File: src/rtl/jtag_tdo_capture_pkg.sv
// Shared types and default widths for the TDO capture block.
package jtag_pkg;

  localparam int CAP_DATA_W = 8;
  localparam int CAP_LEN_W  = 16;

  typedef enum logic {
    IDLE,
    SHIFT
  } cap_state_e;

  typedef struct packed {
    logic                  last;
    logic [CAP_DATA_W-1:0] data;
  } cap_word_t;

endpackage

File: src/rtl/jtag_tdo_capture_if.sv
// Host read port: valid/ready stream of captured bytes.
interface jtag_tdo_capture_if #(
  parameter int DATA_W = jtag_pkg::CAP_DATA_W
) ();

  logic              rd_valid;
  logic [DATA_W-1:0] rd_data;
  logic              rd_last;
  logic              rd_ready;

  modport master (
    output rd_valid,
    output rd_data,
    output rd_last,
    input  rd_ready
  );

  modport slave (
    input  rd_valid,
    input  rd_data,
    input  rd_last,
    output rd_ready
  );

endinterface

File: src/rtl/jtag_byte_fifo.sv
// Synchronous first-word-fall-through FIFO of captured words.
module jtag_byte_fifo
  import jtag_pkg::*;
#(
  parameter int DEPTH = 16
) (
  input  logic                     clk,
  input  logic                     rst,
  input  logic                     push,
  input  cap_word_t                push_word,
  input  logic                     pop,
  output cap_word_t                head_word,
  output logic                     full,
  output logic                     empty,
  output logic [$clog2(DEPTH):0]   level
);

  localparam int AW = $clog2(DEPTH);

  logic [AW-1:0] wr_ptr_q, wr_ptr_d;
  logic [AW-1:0] rd_ptr_q, rd_ptr_d;
  logic [AW:0]   count_q,  count_d;
  cap_word_t     mem_q [DEPTH];
  logic          pop_ok;
  logic          push_ok;

  assign empty   = (count_q == '0);
  assign full    = (count_q == (AW+1)'(DEPTH));
  assign level   = count_q;
  assign pop_ok  = pop && !empty;
  // A full FIFO still accepts a push when the head leaves on the same edge.
  assign push_ok = push && (!full || pop_ok);
  assign head_word = empty ? '0 : mem_q[rd_ptr_q];

  // Pointer and occupancy next-state.
  always_comb begin
    wr_ptr_d = wr_ptr_q;
    rd_ptr_d = rd_ptr_q;
    count_d  = count_q;
    if (push_ok) wr_ptr_d = wr_ptr_q + 1'b1;
    if (pop_ok)  rd_ptr_d = rd_ptr_q + 1'b1;
    case ({push_ok, pop_ok})
      2'b10:   count_d = count_q + 1'b1;
      2'b01:   count_d = count_q - 1'b1;
      default: count_d = count_q;
    endcase
  end

  // Pointer and occupancy registers.
  always_ff @(posedge clk) begin
    if (!rst) begin
      wr_ptr_q <= '0;
      rd_ptr_q <= '0;
      count_q  <= '0;
    end else begin
      wr_ptr_q <= wr_ptr_d;
      rd_ptr_q <= rd_ptr_d;
      count_q  <= count_d;
    end
  end

  // Storage write; contents are don't-care while empty.
  always_ff @(posedge clk) begin
    if (push_ok) mem_q[wr_ptr_q] <= push_word;
  end

endmodule

File: src/rtl/jtag_tdo_capture.sv
// Samples TDO during Shift-IR/DR, packs bits LSB-first into bytes, buffers them.
module jtag_tdo_capture
  import jtag_pkg::*;
#(
  parameter int DATA_W     = CAP_DATA_W,
  parameter int LEN_W      = CAP_LEN_W,
  parameter int FIFO_DEPTH = 16
) (
  input  logic                          clk,
  input  logic                          rst,
  input  logic                          start,
  input  logic [LEN_W-1:0]              len,
  input  logic                          shift_en,
  input  logic                          tck_rise,
  input  logic                          tdo,
  jtag_tdo_capture_if.master            rd,
  output logic                          busy,
  output logic                          done,
  output logic                          overflow,
  output logic [$clog2(FIFO_DEPTH):0]   level
);

  localparam int BW = $clog2(DATA_W);

  cap_state_e        state_q,     state_d;
  logic [LEN_W-1:0]  remaining_q, remaining_d;
  logic [BW-1:0]     bitpos_q,    bitpos_d;
  logic [DATA_W-1:0] shreg_q,     shreg_d;
  logic              overflow_q,  overflow_d;
  logic              done_q,      done_d;

  logic              push;
  logic              pop;
  cap_word_t         push_word;
  cap_word_t         head_word;
  logic              fifo_full;
  logic              fifo_empty;
  logic [DATA_W-1:0] cap;
  logic              last_bit;

  assign pop         = rd.rd_valid && rd.rd_ready;
  assign rd.rd_valid = !fifo_empty;
  assign rd.rd_data  = head_word.data;
  assign rd.rd_last  = head_word.last;
  assign busy        = (state_q == SHIFT);
  assign done        = done_q;
  assign overflow    = overflow_q;
  assign last_bit    = (remaining_q == LEN_W'(1));

  // Capture FSM, bit packing and overflow tracking.
  always_comb begin
    state_d     = state_q;
    remaining_d = remaining_q;
    bitpos_d    = bitpos_q;
    shreg_d     = shreg_q;
    overflow_d  = overflow_q;
    done_d      = 1'b0;
    push        = 1'b0;
    push_word   = '0;
    cap         = shreg_q;
    case (state_q)
      IDLE: begin
        if (start) begin
          if (len != '0) begin
            remaining_d = len;
            bitpos_d    = '0;
            shreg_d     = '0;
            overflow_d  = 1'b0;
            state_d     = SHIFT;
          end else begin
            done_d = 1'b1;
          end
        end
      end
      SHIFT: begin
        if (tck_rise && shift_en) begin
          cap[bitpos_q] = tdo;
          remaining_d   = remaining_q - 1'b1;
          // Clearing shreg on every push keeps unfilled upper bits of a partial byte at 0.
          if (bitpos_q == BW'(DATA_W-1) || last_bit) begin
            push           = 1'b1;
            push_word.last = last_bit;
            push_word.data = cap;
            shreg_d        = '0;
            bitpos_d       = '0;
            if (fifo_full && !pop) overflow_d = 1'b1;
          end else begin
            shreg_d  = cap;
            bitpos_d = bitpos_q + 1'b1;
          end
          if (last_bit) begin
            state_d = IDLE;
            done_d  = 1'b1;
          end
        end
      end
      default: state_d = IDLE;
    endcase
  end

  // State registers with synchronous active-low reset.
  always_ff @(posedge clk) begin
    if (!rst) begin
      state_q     <= IDLE;
      remaining_q <= '0;
      bitpos_q    <= '0;
      shreg_q     <= '0;
      overflow_q  <= 1'b0;
      done_q      <= 1'b0;
    end else begin
      state_q     <= state_d;
      remaining_q <= remaining_d;
      bitpos_q    <= bitpos_d;
      shreg_q     <= shreg_d;
      overflow_q  <= overflow_d;
      done_q      <= done_d;
    end
  end

  jtag_byte_fifo #(
    .DEPTH (FIFO_DEPTH)
  ) u_fifo (
    .clk       (clk),
    .rst       (rst),
    .push      (push),
    .push_word (push_word),
    .pop       (pop),
    .head_word (head_word),
    .full      (fifo_full),
    .empty     (fifo_empty),
    .level     (level)
  );

endmodule

File: src/flat_wrapper.sv
// flat-port wrapper written by rule: the top's interface ports become plain ports
module jtag_tdo_capture_flat import jtag_pkg::*;
#(
  parameter int DATA_W     = CAP_DATA_W,
  parameter int LEN_W      = CAP_LEN_W,
  parameter int FIFO_DEPTH = 16
)
  (clk, rst, start, len, shift_en, tck_rise, tdo, busy, done, overflow, level, rd_rd_valid, rd_rd_data, rd_rd_last, rd_rd_ready);
  jtag_tdo_capture_if #(.DATA_W(DATA_W)) rd_i ();
  input  logic clk;
  input  logic rst;
  input  logic start;
  input  logic [LEN_W-1:0] len;
  input  logic shift_en;
  input  logic tck_rise;
  input  logic tdo;
  output logic busy;
  output logic done;
  output logic overflow;
  output logic [$clog2(FIFO_DEPTH):0] level;
  output wire logic [$bits(rd_i.rd_valid)-1:0] rd_rd_valid;
  output wire logic [$bits(rd_i.rd_data)-1:0] rd_rd_data;
  output wire logic [$bits(rd_i.rd_last)-1:0] rd_rd_last;
  input wire logic [$bits(rd_i.rd_ready)-1:0] rd_rd_ready;
  assign rd_rd_valid = rd_i.rd_valid;
  assign rd_rd_data = rd_i.rd_data;
  assign rd_rd_last = rd_i.rd_last;
  assign rd_i.rd_ready = rd_rd_ready;
  jtag_tdo_capture #(.DATA_W(DATA_W), .LEN_W(LEN_W), .FIFO_DEPTH(FIFO_DEPTH)) u_core (.clk(clk), .rst(rst), .start(start), .len(len), .shift_en(shift_en), .tck_rise(tck_rise), .tdo(tdo), .rd(rd_i), .busy(busy), .done(done), .overflow(overflow), .level(level));
endmodule
File: config.mk
export PLATFORM = ihp-sg13g2
export DESIGN_NAME = jtag_tdo_capture_flat
export DESIGN_NICKNAME = d
export VERILOG_FILES = /design/src/rtl/jtag_tdo_capture_pkg.sv /design/src/rtl/jtag_tdo_capture_if.sv /design/src/rtl/jtag_byte_fifo.sv /design/src/rtl/jtag_tdo_capture.sv /design/src/flat_wrapper.sv
export SDC_FILE = /design/constraint.sdc
export NUM_CORES = 1
export LEC_CHECK = 0
export BUFFER_PORTS_ARGS = -buffer_cell sg13g2_buf_2
export CAP_MARGIN = 20
export CORE_MARGIN = 24
export CORE_UTILIZATION = 45
export DETAILED_ROUTE_END_ITERATION = 8
export GPL_ROUTABILITY_DRIVEN = 0
export GPL_TIMING_DRIVEN = 0
export PLACE_DENSITY_LB_ADDON = 0.15
export SYNTH_ARGS = -nofsm -noshare
export SYNTH_HDL_FRONTEND = slang
export SYNTH_SLANG_ARGS = --single-unit
File: constraint.sdc
create_clock -name clk -period 1.45 [get_ports clk]
set_input_delay 0.29 -clock clk [delete_from_list [all_inputs] [get_ports clk]]
set_output_delay 0.29 -clock clk [all_outputs]
set_load 0.01 [all_outputs]
==> results of run 1 <==
==> cells in the mapped netlist, drive strengths merged, types with 5 or more instances <==
master	n	area share, %
dfrbpq	191	52
mux2	158	16
buf	80	6.0
a21oi	44	2.5
mux4	43	9.1
nor2	33	1.3
o21ai	31	1.6
nand2	29	1.2
nor4	26	2.6
inv	16	0.48
nand3	16	0.81
nor2b	16	0.81
a22oi	14	0.84
nand4	13	0.79
nor3	13	0.78
and2	8	0.40
or2	6	0.30
nand2b	5	0.25
or4	5	0.40
==> power groups by stage <==
stage / clock network (mW) / registers, mW / logic, mW
global route: 5.22 / 7.35 / 1.59
finish: 4.93 / 7.35 / 1.49
CTS: 4.99 / 7.34 / 1.38
floorplan: 0 / 7.38 / 0.875
detailed placement: 0 / 7.39 / 1.25
global placement: 0 / 7.38 / 1.22
==> how the worst max path moves through the flow <==
stage / end / slack (ns)
2_1_floorplan: u_core.u_fifo.mem_q[10][8] / -0.02
3_3_place_gp: rd_rd_last / -0.38
3_5_place_dp: u_core.u_fifo.mem_q[0][5] / -1.33
4_1_cts: rd_rd_last / -0.39
5_1_grt: rd_rd_last / -0.40
6_report: rd_rd_last / -0.35
==> registers in the layout, indices dropped and copies added, names as in the netlist, named ones only <==
| name | flops |
|---|---|
| u_core.done | 1 |
| u_core.remaining_q | 16 |
| u_core.u_fifo.level | 5 |
| u_core.overflow | 1 |
| u_core.u_fifo.mem_q | 144 |
| u_core.u_fifo.rd_ptr_q | 4 |
| u_core.busy | 1 |
| u_core.bitpos_q | 3 |
| u_core.u_fifo.wr_ptr_q | 4 |
| u_core.shreg_q | 8 |
==> worst max-delay path, stage by stage, from the launching register on <==
cell,delay (ns)
dfrbpq_2,0.22
buf_16,0.10
buf_16,0.07
buf_16,0.08
mux4_1,0.24
mux4_1,0.24
nor2b_2,0.10
buf_2,0.08
==> layout make-up <==
class / count / area (um2)
timing repair buffer: 204 / 4010
multi-input combinational: 484 / 7530
tie: 191 / 1390
sequential: 191 / 9380
clock buffer: 50 / 1510
fill: 1759 / 14300
buffer: 70 / 1080
clock inverter: 1 / 5.44
inverter: 16 / 90.7
==> kinds of logic after synthesis <==
group / count (synthesis)
flops: 191
mux: 201
other cells: 1
compound gates: 96
xor+xnor: 5
buf+inv: 96
simple gates: 182
==> stage by stage <==
| step | cells | instance area [um2] | setup TNS [ns] | power (mW) | setup WS [ns] |
|---|---|---|---|---|---|
| finish | 1207 | 25000 | -27.87 | 13.8 | -0.349 |
| global route | 1207 | 25000 | -38.07 | 14.2 | -0.403 |
| CTS | 1185 | 24300 | -24.79 | 13.7 | -0.387 |
| detailed placement | 1057 | 20100 | -184.14 | 8.64 | -1.33 |
| global placement | 1000 | 19700 | -43.64 | 8.60 | -0.375 |
| floorplan | 962 | 19400 | -1.12 | 8.26 | -0.0188 |
==> timing repair <==
| action | 4_1_cts | 5_1_grt |
|---|---|---|
| gates resized for setup | 267 | 64 |
| setup buffers | 117 | 42 |
| pin swaps | 29 | 24 |
| setup endpoints to repair | 186 | 186 |
| gates cloned | 0 | 0 |
==> metal layers <==
layer	global-route usage (%)	vias up	wire length (um)
Metal5	0	-	14
Metal4	0.141	3	1360
Metal3	12.6	161	16200
Metal1	-	3707	-
Metal2	21.5	3332	21600
==> metrics.txt, run 1 <==
TritonCTS clock tree=built; Min-Delay Endpoint=u_core.remaining_q[12]; Final min period=~1.8 ns; Hold Vio Cnt, Final=0; Initial Util=a little under half; Hold Crit Depth=3; Worst EP arrival=between 1.5 and 2 ns; reg2reg end=u_core.u_fifo.mem_q[3][8]; # DRC=0; Slew @ Worst Pin=roughly 0.28 ns; Tcrit/Tclk final=124%; # setup viols final=between 150 and 200; total global routing overflow=0; area of the core=0.0392 mm2; largest net degree at the start of global routing=17; commonest cells after routing, fill and taps aside=tiehi (191), dfrbpq_1 (179), mux2_1 (158); Max Root-Sink Buffers=3; share of power burned in registers=between 50% and 60%; compound-gate portion of the synthesized area=between 5 and 6%; P per Cell Area=~550 mW/mm2; total track usage=roughly 8.3%; initial DRC count=around 380; switching power=between 2 and 2.5 mW; proportion of layout cells with a drive suffix above 1=25.2%; synthesis warning total=1; switching share of total power=17.6%; fin util=a little under two thirds; latest clock arrival within the worst-skew pair=between 0.3 and 0.4 ns; num ports=between 40 and 50; CP Data Required Time=1.16 ns; fin. max-slew vios=0; Max Clk Rate=556 MHz; initial antenna violation count=0; synthesized cell area=0.0180 mm2; Clock power frac=between 30% and 40%; maxcap violations=0; mux share of post-synthesis cell area=roughly a quarter; Tapcells=0; DR vias=7203; Post-DP HPWL=about 27000 um; num rows=52; XOR/XNOR share of the synthesized area=less than 1%; Vias/cell=slightly below 6; setup slack, reg-to-reg=-0.28 ns; area delta synth->final=39.0%; CP endpoint kind=primary output; failing checks=max-fanout violations, negative setup slack; FF-to-FF Start=u_core.busy; Crit Path Max Fanout=8; Hold Startpoint=len[12]; register area share after synthesis=between 50% and 60%; DR pass1 iterations=4; most common cell after layout, fill and taps aside=tiehi; H-tree Lvls=5; max-fanout violation count=1; part of the power in combinational logic=between 10% and 20%; Die Span X=248 um; clk_skew=~0.017 ns; antenna cells=0; worst relative slew slack=88.8%; ys flop type=dfrbpq_1; worst min-delay path category=in2reg; Post-CTS Hold Buffers=0; internal power=about 11 mW; first-pass GRT wire length=~57000 um; root buffer cell=buf_8; distinct cell type count after synthesis=36; syn avg cell area=23.3 um2; r2r worst-path depth=12; clk sinks=around 190; outcome=finished with violations; RSZ-0062 raised after global routing=true; crit path launch type=flop; Post-Synthesis Cells=772; critical path type=reg2out; # nets final=~1200; main combinational cell family by area after synthesis=multiplexers; post-route antenna net violation count=0; #FFs+latches synth=roughly 190; Port Buffers=38; Die ar.=between 0.06 and 0.07 mm2; Die Y=approximately 250 um; Routed WL=39200 um; clock transition at the registers of the reported paths=around 0.03 ns; number of global-route vias before repair=approximately 7500; TritonCTS Buffers=49; Simple-Gate Fraction of Synth Area=a little over a tenth; Hold Slack=approximately 0.15 ns; drt wl/cell=32.5 um; leakage power=1140 nW; PnR worst setup slack=-0.349 ns; VDD IR-drop max=approximately 9.4 mV
No activity file was read; power rests on OpenSTA's default activity.
==> run 2: changes to the inputs <==
Settings changed: CORE_MARGIN 24 to default.
==> run 2 against run 1 <==
Against the previous run: the flow still finishes with violations (max-fanout violations, negative setup slack); clock power grew 1%; wire length grew 4.4%; largest cell class unchanged; highest routed layer is now Metal4; global-route usage grew 1.2 points.
==> metrics.txt, run 2 (synthesis results as in run 1) <==
VDD IR-drop max=15.5 mV (+65%); area of the core=0.0392 mm2 (-0.24%); Crit Path Max Fanout=8 (unchanged); post-route antenna net violation count=0 (unchanged); Post-Place Worst Slack=-1.32 ns (+0.00601 ns); grt Metal3 use=14.2% (+1.6 points); RSZ-0062 raised after global routing=true; Metal4 usage=0.442% (+0.30 points); crit path launch type=flop; fin util=63.9% (+0.22 points); drt wl/cell=34.2 um (+5.2%); clk sinks=191 (unchanged); fin. max-slew vios=0 (unchanged); initial antenna violation count=0 (unchanged); clock transition at the registers of the reported paths=0.03 ns (about the same); clk_skew=0.0125 ns (-0.00424 ns); P per Cell Area=553 mW/mm2 (+0.36%); grt peak-use layer=Metal2; Initial Util=45.9% (+0.11 points); slowest CP cell=mux4_1; Max Clk Rate=562 MHz (+1.1%); Slew @ Worst Pin=0.282 ns (+0.000338 ns); r2r worst-path depth=12 (unchanged); worst relative slew slack=88.7% (about the same); # nets final=1221 (-0.73%); CP bufs+invs=4 (unchanged); max-fanout violation count=1 (unchanged); num ports=41 (unchanged); worst path cell trace=buf_16 > buf_16 > buf_16 > mux4_1 > mux4_1 > nor2b_2 > buf_2; outcome=finished with violations; critical path type=reg2out; cell family with most CP delay=multiplexers; DR pass1 iterations=5 (+1); Metal2 Resource Use GR=24.7% (+3.1 points); leakage power=1130 nW (-1.0%); root buffer cell=buf_8; Hold Crit Depth=3 (unchanged); Metal3 WL post-DR=16200 um (about the same); proportion of layout cells with a drive suffix above 1=26.2% (+1.0 points); Tapcells=0 (unchanged); Crit path largest cell delay=0.24 ns (about the same); Routed WL=41000 um (+4.4%); most used cell, CP=buf_16; CP endpoint kind=primary output; total track usage=9.55% (+1.2 points); Post-DP HPWL=26500 um (-1.2%); total global routing overflow=0 (unchanged); CP Data Required Time=1.16 ns (about the same); Worst EP arrival=1.49 ns (-0.02 ns); DR vias=7323 (+1.7%); Max Root-Sink Buffers=3 (unchanged); Metal2 Wirelength=22800 um (+5.4%); Die ar.=0.0552 mm2 (-10%); Largest Register=u_core.u_fifo.mem_q; Metal4 wire length=1940 um (+43%); # DRC=0 (unchanged); H-tree Lvls=5 (unchanged); initial DRC count=468 (+24%); Port Buffers=38 (unchanged); antenna cells=0 (unchanged); num rows=52 (unchanged); Crit path depth=7 (unchanged); PnR worst setup slack=-0.330 ns (+0.0190 ns); first-pass GRT wire length=58400 um (+2.5%); largest net degree at the start of global routing=17 (unchanged); # setup viols final=158 (-2.5%); area delta synth->final=39.1%; TritonCTS clock tree=built; most common cell after layout, fill and taps aside=tiehi; Hold Slack=0.151 ns (+0.00215 ns); maxcap violations=0 (unchanged); biggest regs=u_core.u_fifo.mem_q x144, u_core.remaining_q x16, u_core.shreg_q x8; worst min-delay path category=in2reg; max reg flops=144 (unchanged); Filler Cells Inserted=1761 (+0.11%); latest clock arrival within the worst-skew pair=0.38 ns (about the same); Final min period=1.78 ns (-0.0190 ns); TritonCTS Buffers=49 (unchanged); Die Span X=235 um (-5.2%); failing checks=max-fanout violations, negative setup slack; Vias/cell=6.11 (+2.4%); commonest cells after routing, fill and taps aside=tiehi (191), dfrbpq_1 (179), mux2_1 (158); Tcrit/Tclk final=123% (-1.3 points); number of global-route vias before repair=7642 (+2.3%); Die Y=235 um (-5.2%); Hold Vio Cnt, Final=0 (unchanged)
## run 2: changes by cell type in the layout (fill, tap and decap cells not counted), moves of 4 or more
cell	delta
buf_16	+5
buf_2	+6
buf_1	-13
buf_8	-10
nor2b_2	+4
nor2b_1	-4
## run 2: routing by layer
layer	up-vias	part of all wire (%)
Metal1	3697	-
Metal2	3412	56
Metal3	214	40
Metal4	0	4.7
Metal5	-	0
## run 2: cell type report
cell class | instances | area (um2) | share of cell area, %
Buffer | 68 | 1110 | 4.45
Inverter | 16 | 88.9 | 0.355
Sequential cell | 191 | 9380 | 37.5
Clock inverter | 1 | 5.44 | 0.0218
Multi-Input combinational cell | 484 | 7560 | 30.2
Clock buffer | 50 | 1510 | 6.04
Tie cell | 191 | 1390 | 5.54
Timing Repair Buffer | 197 | 3970 | 15.9
## run 2: what timing repair did
item,in CTS,in global routing
setup buffers,119,37
hold buffers,0,0
endpoints found under the setup margin,182,190
gates cloned,0,0
gates resized for setup,248,89
pin swaps,34,24
endpoints found under the hold margin,0,0
## run 2: power breakdown
group	internal (mW)	switching [mW]	total, mW
Sequential	7.28	0.0651	7.35
Clock	3.28	1.69	4.98
Combinational	0.787	0.726	1.51
Total	11.4	2.48	13.8
## run 2: worst reg2reg max path: stages, from the launching register on
cell	delay [ns]
dfrbpq_2	0.19
nor3_2	0.11
and4_1	0.22
a22oi_1	0.12
buf_8	0.11
buf_16	0.08
buf_16	0.08
buf_16	0.08
buf_8	0.07
nor4_2	0.11
buf_8	0.13
buf_16	0.09
mux2_1	0.17
## run 2: through the flow
step | TNS, ns | std cells | area [um2] | power [mW]
floorplan | -1.12 | 962 | 19400 | 8.26
global placement | -43.24 | 1000 | 19700 | 8.59
detailed placement | -181.80 | 1057 | 20100 | 8.63
CTS | -26.90 | 1189 | 24200 | 13.7
global route | -36.95 | 1198 | 25000 | 14.2
finish | -27.12 | 1198 | 25000 | 13.8
## run 2: path summary, 6_finish.rpt
path                              start                          to  slack [ns]
hold reg to reg       u_core.shreg_q[4]           u_core.shreg_q[4]        0.30
setup reg to reg  u_core.remaining_q[9]  u_core.u_fifo.mem_q[10][8]       -0.22
setup / recovery                   flop                  rd_rd_last       -0.33
hold / removal                  len[12]      u_core.remaining_q[12]        0.15
==> run 3: changes to the inputs <==
Settings changed: CORE_ASPECT_RATIO from default to 0.7.
==> run 3 against run 2 <==
Against the previous run: sequential power about the same; largest power group unchanged; clock skew down 0.0037 ns; the run still ends with max-fanout violations, negative setup slack unresolved; die area up 0.40%; global-route usage down 0.38 points.
==> metrics.txt, run 3 (synthesis results as in run 1) <==
root buffer cell=buf_8; clock transition at the registers of the reported paths=0.03 ns (about the same); dpl cell area=0.0201 mm2 (unchanged); # nets final=1216 (-0.41%); Post-DP HPWL=26300 um (-0.83%); critical path type=reg2out; fin util=63.6% (-0.33 points); Vias/cell=5.87 (-3.9%); first-pass GRT wire length=57900 um (-0.74%); worst path cell trace=buf_16 > buf_16 > buf_16 > mux4_1 > mux4_1 > nor2b_2 > buf_2; worst min-delay path category=in2reg; Initial Util=46.4% (+0.45 points); Post-CTS Hold Buffers=0 (unchanged); Layout Cells excl Fill=1193 (-0.42%); PnR worst setup slack=-0.309 ns (+0.0210 ns); initial antenna violation count=0 (unchanged); RSZ-0062 raised after global routing=true; Post-Place Worst Slack=-1.31 ns (+0.0160 ns); slowest CP cell=dfrbpq_2; drt wl/cell=32.3 um (-5.5%); initial DRC count=292 (-38%); H-tree Lvls=5 (unchanged); Crit path depth=7 (unchanged); failing checks=max-fanout violations, negative setup slack; VDD IR-drop max=10.2 mV (-34%); Routed WL=38500 um (-5.9%); area of the core=0.0388 mm2 (-0.97%); num ports=41 (unchanged); Finished Cell Area=0.0246 mm2 (-1.5%); CP bufs+invs=4 (unchanged); clk sinks=191 (unchanged); proportion of layout cells with a drive suffix above 1=24.4% (-1.8 points); reg2reg end=u_core.u_fifo.mem_q[1][3]; leakage power=1120 nW (-0.80%); Placed Cells incl. Taps=1057 (unchanged); commonest cells after routing, fill and taps aside=tiehi (191), dfrbpq_1 (179), mux2_1 (158); Metal4 wire length=379 um (-80%); max-fanout violation count=1 (unchanged); Die Y=202 um (-14%); Metal4 usage=0.101% (-0.34 points); most common cell after layout, fill and taps aside=tiehi; setup slack, reg-to-reg=-0.23 ns (about the same); P per Cell Area=560 mW/mm2 (+1.3%); most used cell, CP=buf_16; FF-to-FF Start=u_core.remaining_q[4]; area delta synth->final=37.1%; final setup TNS=-28.71 ns (-1.59 ns); biggest regs=u_core.u_fifo.mem_q x144, u_core.remaining_q x16, u_core.shreg_q x8; CP Data Required Time=1.16 ns (about the same); Max Root-Sink Buffers=3 (unchanged); Worst EP arrival=1.47 ns (-0.02 ns); Hold Vio Cnt, Final=0 (unchanged); Die ar.=0.0554 mm2 (+0.40%); # setup viols final=163 (+3.2%); outcome=finished with violations; Crit Path Max Fanout=8 (unchanged); Die Span X=274 um (+17%); Tcrit/Tclk final=121% (-1.4 points); DR pass1 iterations=4 (-1); grt peak-use layer=Metal2; DR vias=7007 (-4.3%); fin. max-slew vios=0 (unchanged); number of global-route vias before repair=7808 (+2.2%); Metal2 Wirelength=18600 um (-18%); Slew @ Worst Pin=0.352 ns (+0.0696 ns); total global routing overflow=0 (unchanged); Final min period=1.76 ns (-0.0210 ns); latest clock arrival within the worst-skew pair=0.38 ns (about the same); post-route antenna net violation count=0 (unchanged); total track usage=9.17% (-0.38 points); # DRC=0 (unchanged); Max Clk Rate=568 MHz (+1.2%); Crit path largest cell delay=0.21 ns (-0.03 ns); Hold Slack=0.154 ns (+0.00294 ns); Metal2 Resource Use GR=20.1% (-4.6 points); r2r worst-path depth=12 (unchanged); TritonCTS clock tree=built; grt Metal3 use=16.8% (+2.6 points); max reg flops=144 (unchanged); maxcap violations=0 (unchanged); Port Buffers=38 (unchanged); largest net degree at the start of global routing=17 (unchanged); Metal3 WL post-DR=19500 um (+20%); crit path launch type=flop; cell family with most CP delay=multiplexers; antenna cells=0 (unchanged); Pwr Total=13.8 mW (-0.21%); clk_skew=0.00873 ns (-0.00372 ns); worst setup path endpoint=rd_rd_last; TritonCTS Buffers=49 (unchanged); Tapcells=0 (unchanged); num rows=43 (-17%); Largest Register=u_core.u_fifo.mem_q; CP endpoint kind=primary output; worst relative slew slack=86.0% (-2.8 points)
-- run 3: changes by cell type in the layout (fill, tap and decap cells not counted), sizes merged --
cell,previous run,this run
buf,315,310
-- run 3: timing repair --
| item | CTS | global route |
|---|---|---|
| setup endpoints to repair | 187 | 189 |
| setup buffers | 95 | 34 |
| pin swaps | 33 | 23 |
| resized for setup | 234 | 80 |
-- run 3: worst min path at each step --
stage / from / endpoint / slack (ns) / cells past startpoint
2_1_floorplan: u_core.shreg_q[7] / u_core.shreg_q[7] / 0.29 / 2
3_3_place_gp: u_core.shreg_q[7] / u_core.shreg_q[7] / 0.30 / 2
3_5_place_dp: u_core.shreg_q[7] / u_core.shreg_q[7] / 0.30 / 2
4_1_cts: len[13] / u_core.remaining_q[13] / 0.13 / 3
5_1_grt: len[13] / u_core.remaining_q[13] / 0.14 / 3
6_report: len[13] / u_core.remaining_q[13] / 0.15 / 3
-- run 3: metal layers --
| metal | share of wire (%) | vias to the layer above |
|---|---|---|
| Metal2 | 48 | 3220 |
| Metal4 | 0.98 | 0 |
| Metal1 | - | 3689 |
| Metal3 | 51 | 98 |
| Metal5 | 0 | - |
-- run 3: layout make-up --
| type | instances | area, um2 |
|---|---|---|
| Buffer | 69 | 1100 |
| Clock buffer | 50 | 1510 |
| Clock inverter | 1 | 5.44 |
| Fill cell | 1754 | 14100 |
| Inverter | 16 | 88.9 |
| Multi-Input combinational cell | 484 | 7550 |
| Sequential cell | 191 | 9380 |
| Tie cell | 191 | 1390 |
| Timing Repair Buffer | 191 | 3620 |
-- run 3: where the power goes --
part,total (mW),internal (mW),switching (mW)
sequential,7.36,7.28,0.0795
clock,4.96,3.28,1.68
combinational,1.48,0.756,0.727
total,13.8,11.3,2.48
-- run 3: worst reg2reg max path, stage by stage (launching register included) --
cell and delay, ns:
dfrbpq_1 0.18, buf_8 0.08, nor3_2 0.08, and4_2 0.23
a22oi_1 0.10, buf_8 0.11, buf_16 0.08, buf_16 0.08
buf_16 0.08, nor4_2 0.17, buf_8 0.12, buf_16 0.08
mux2_1 0.17
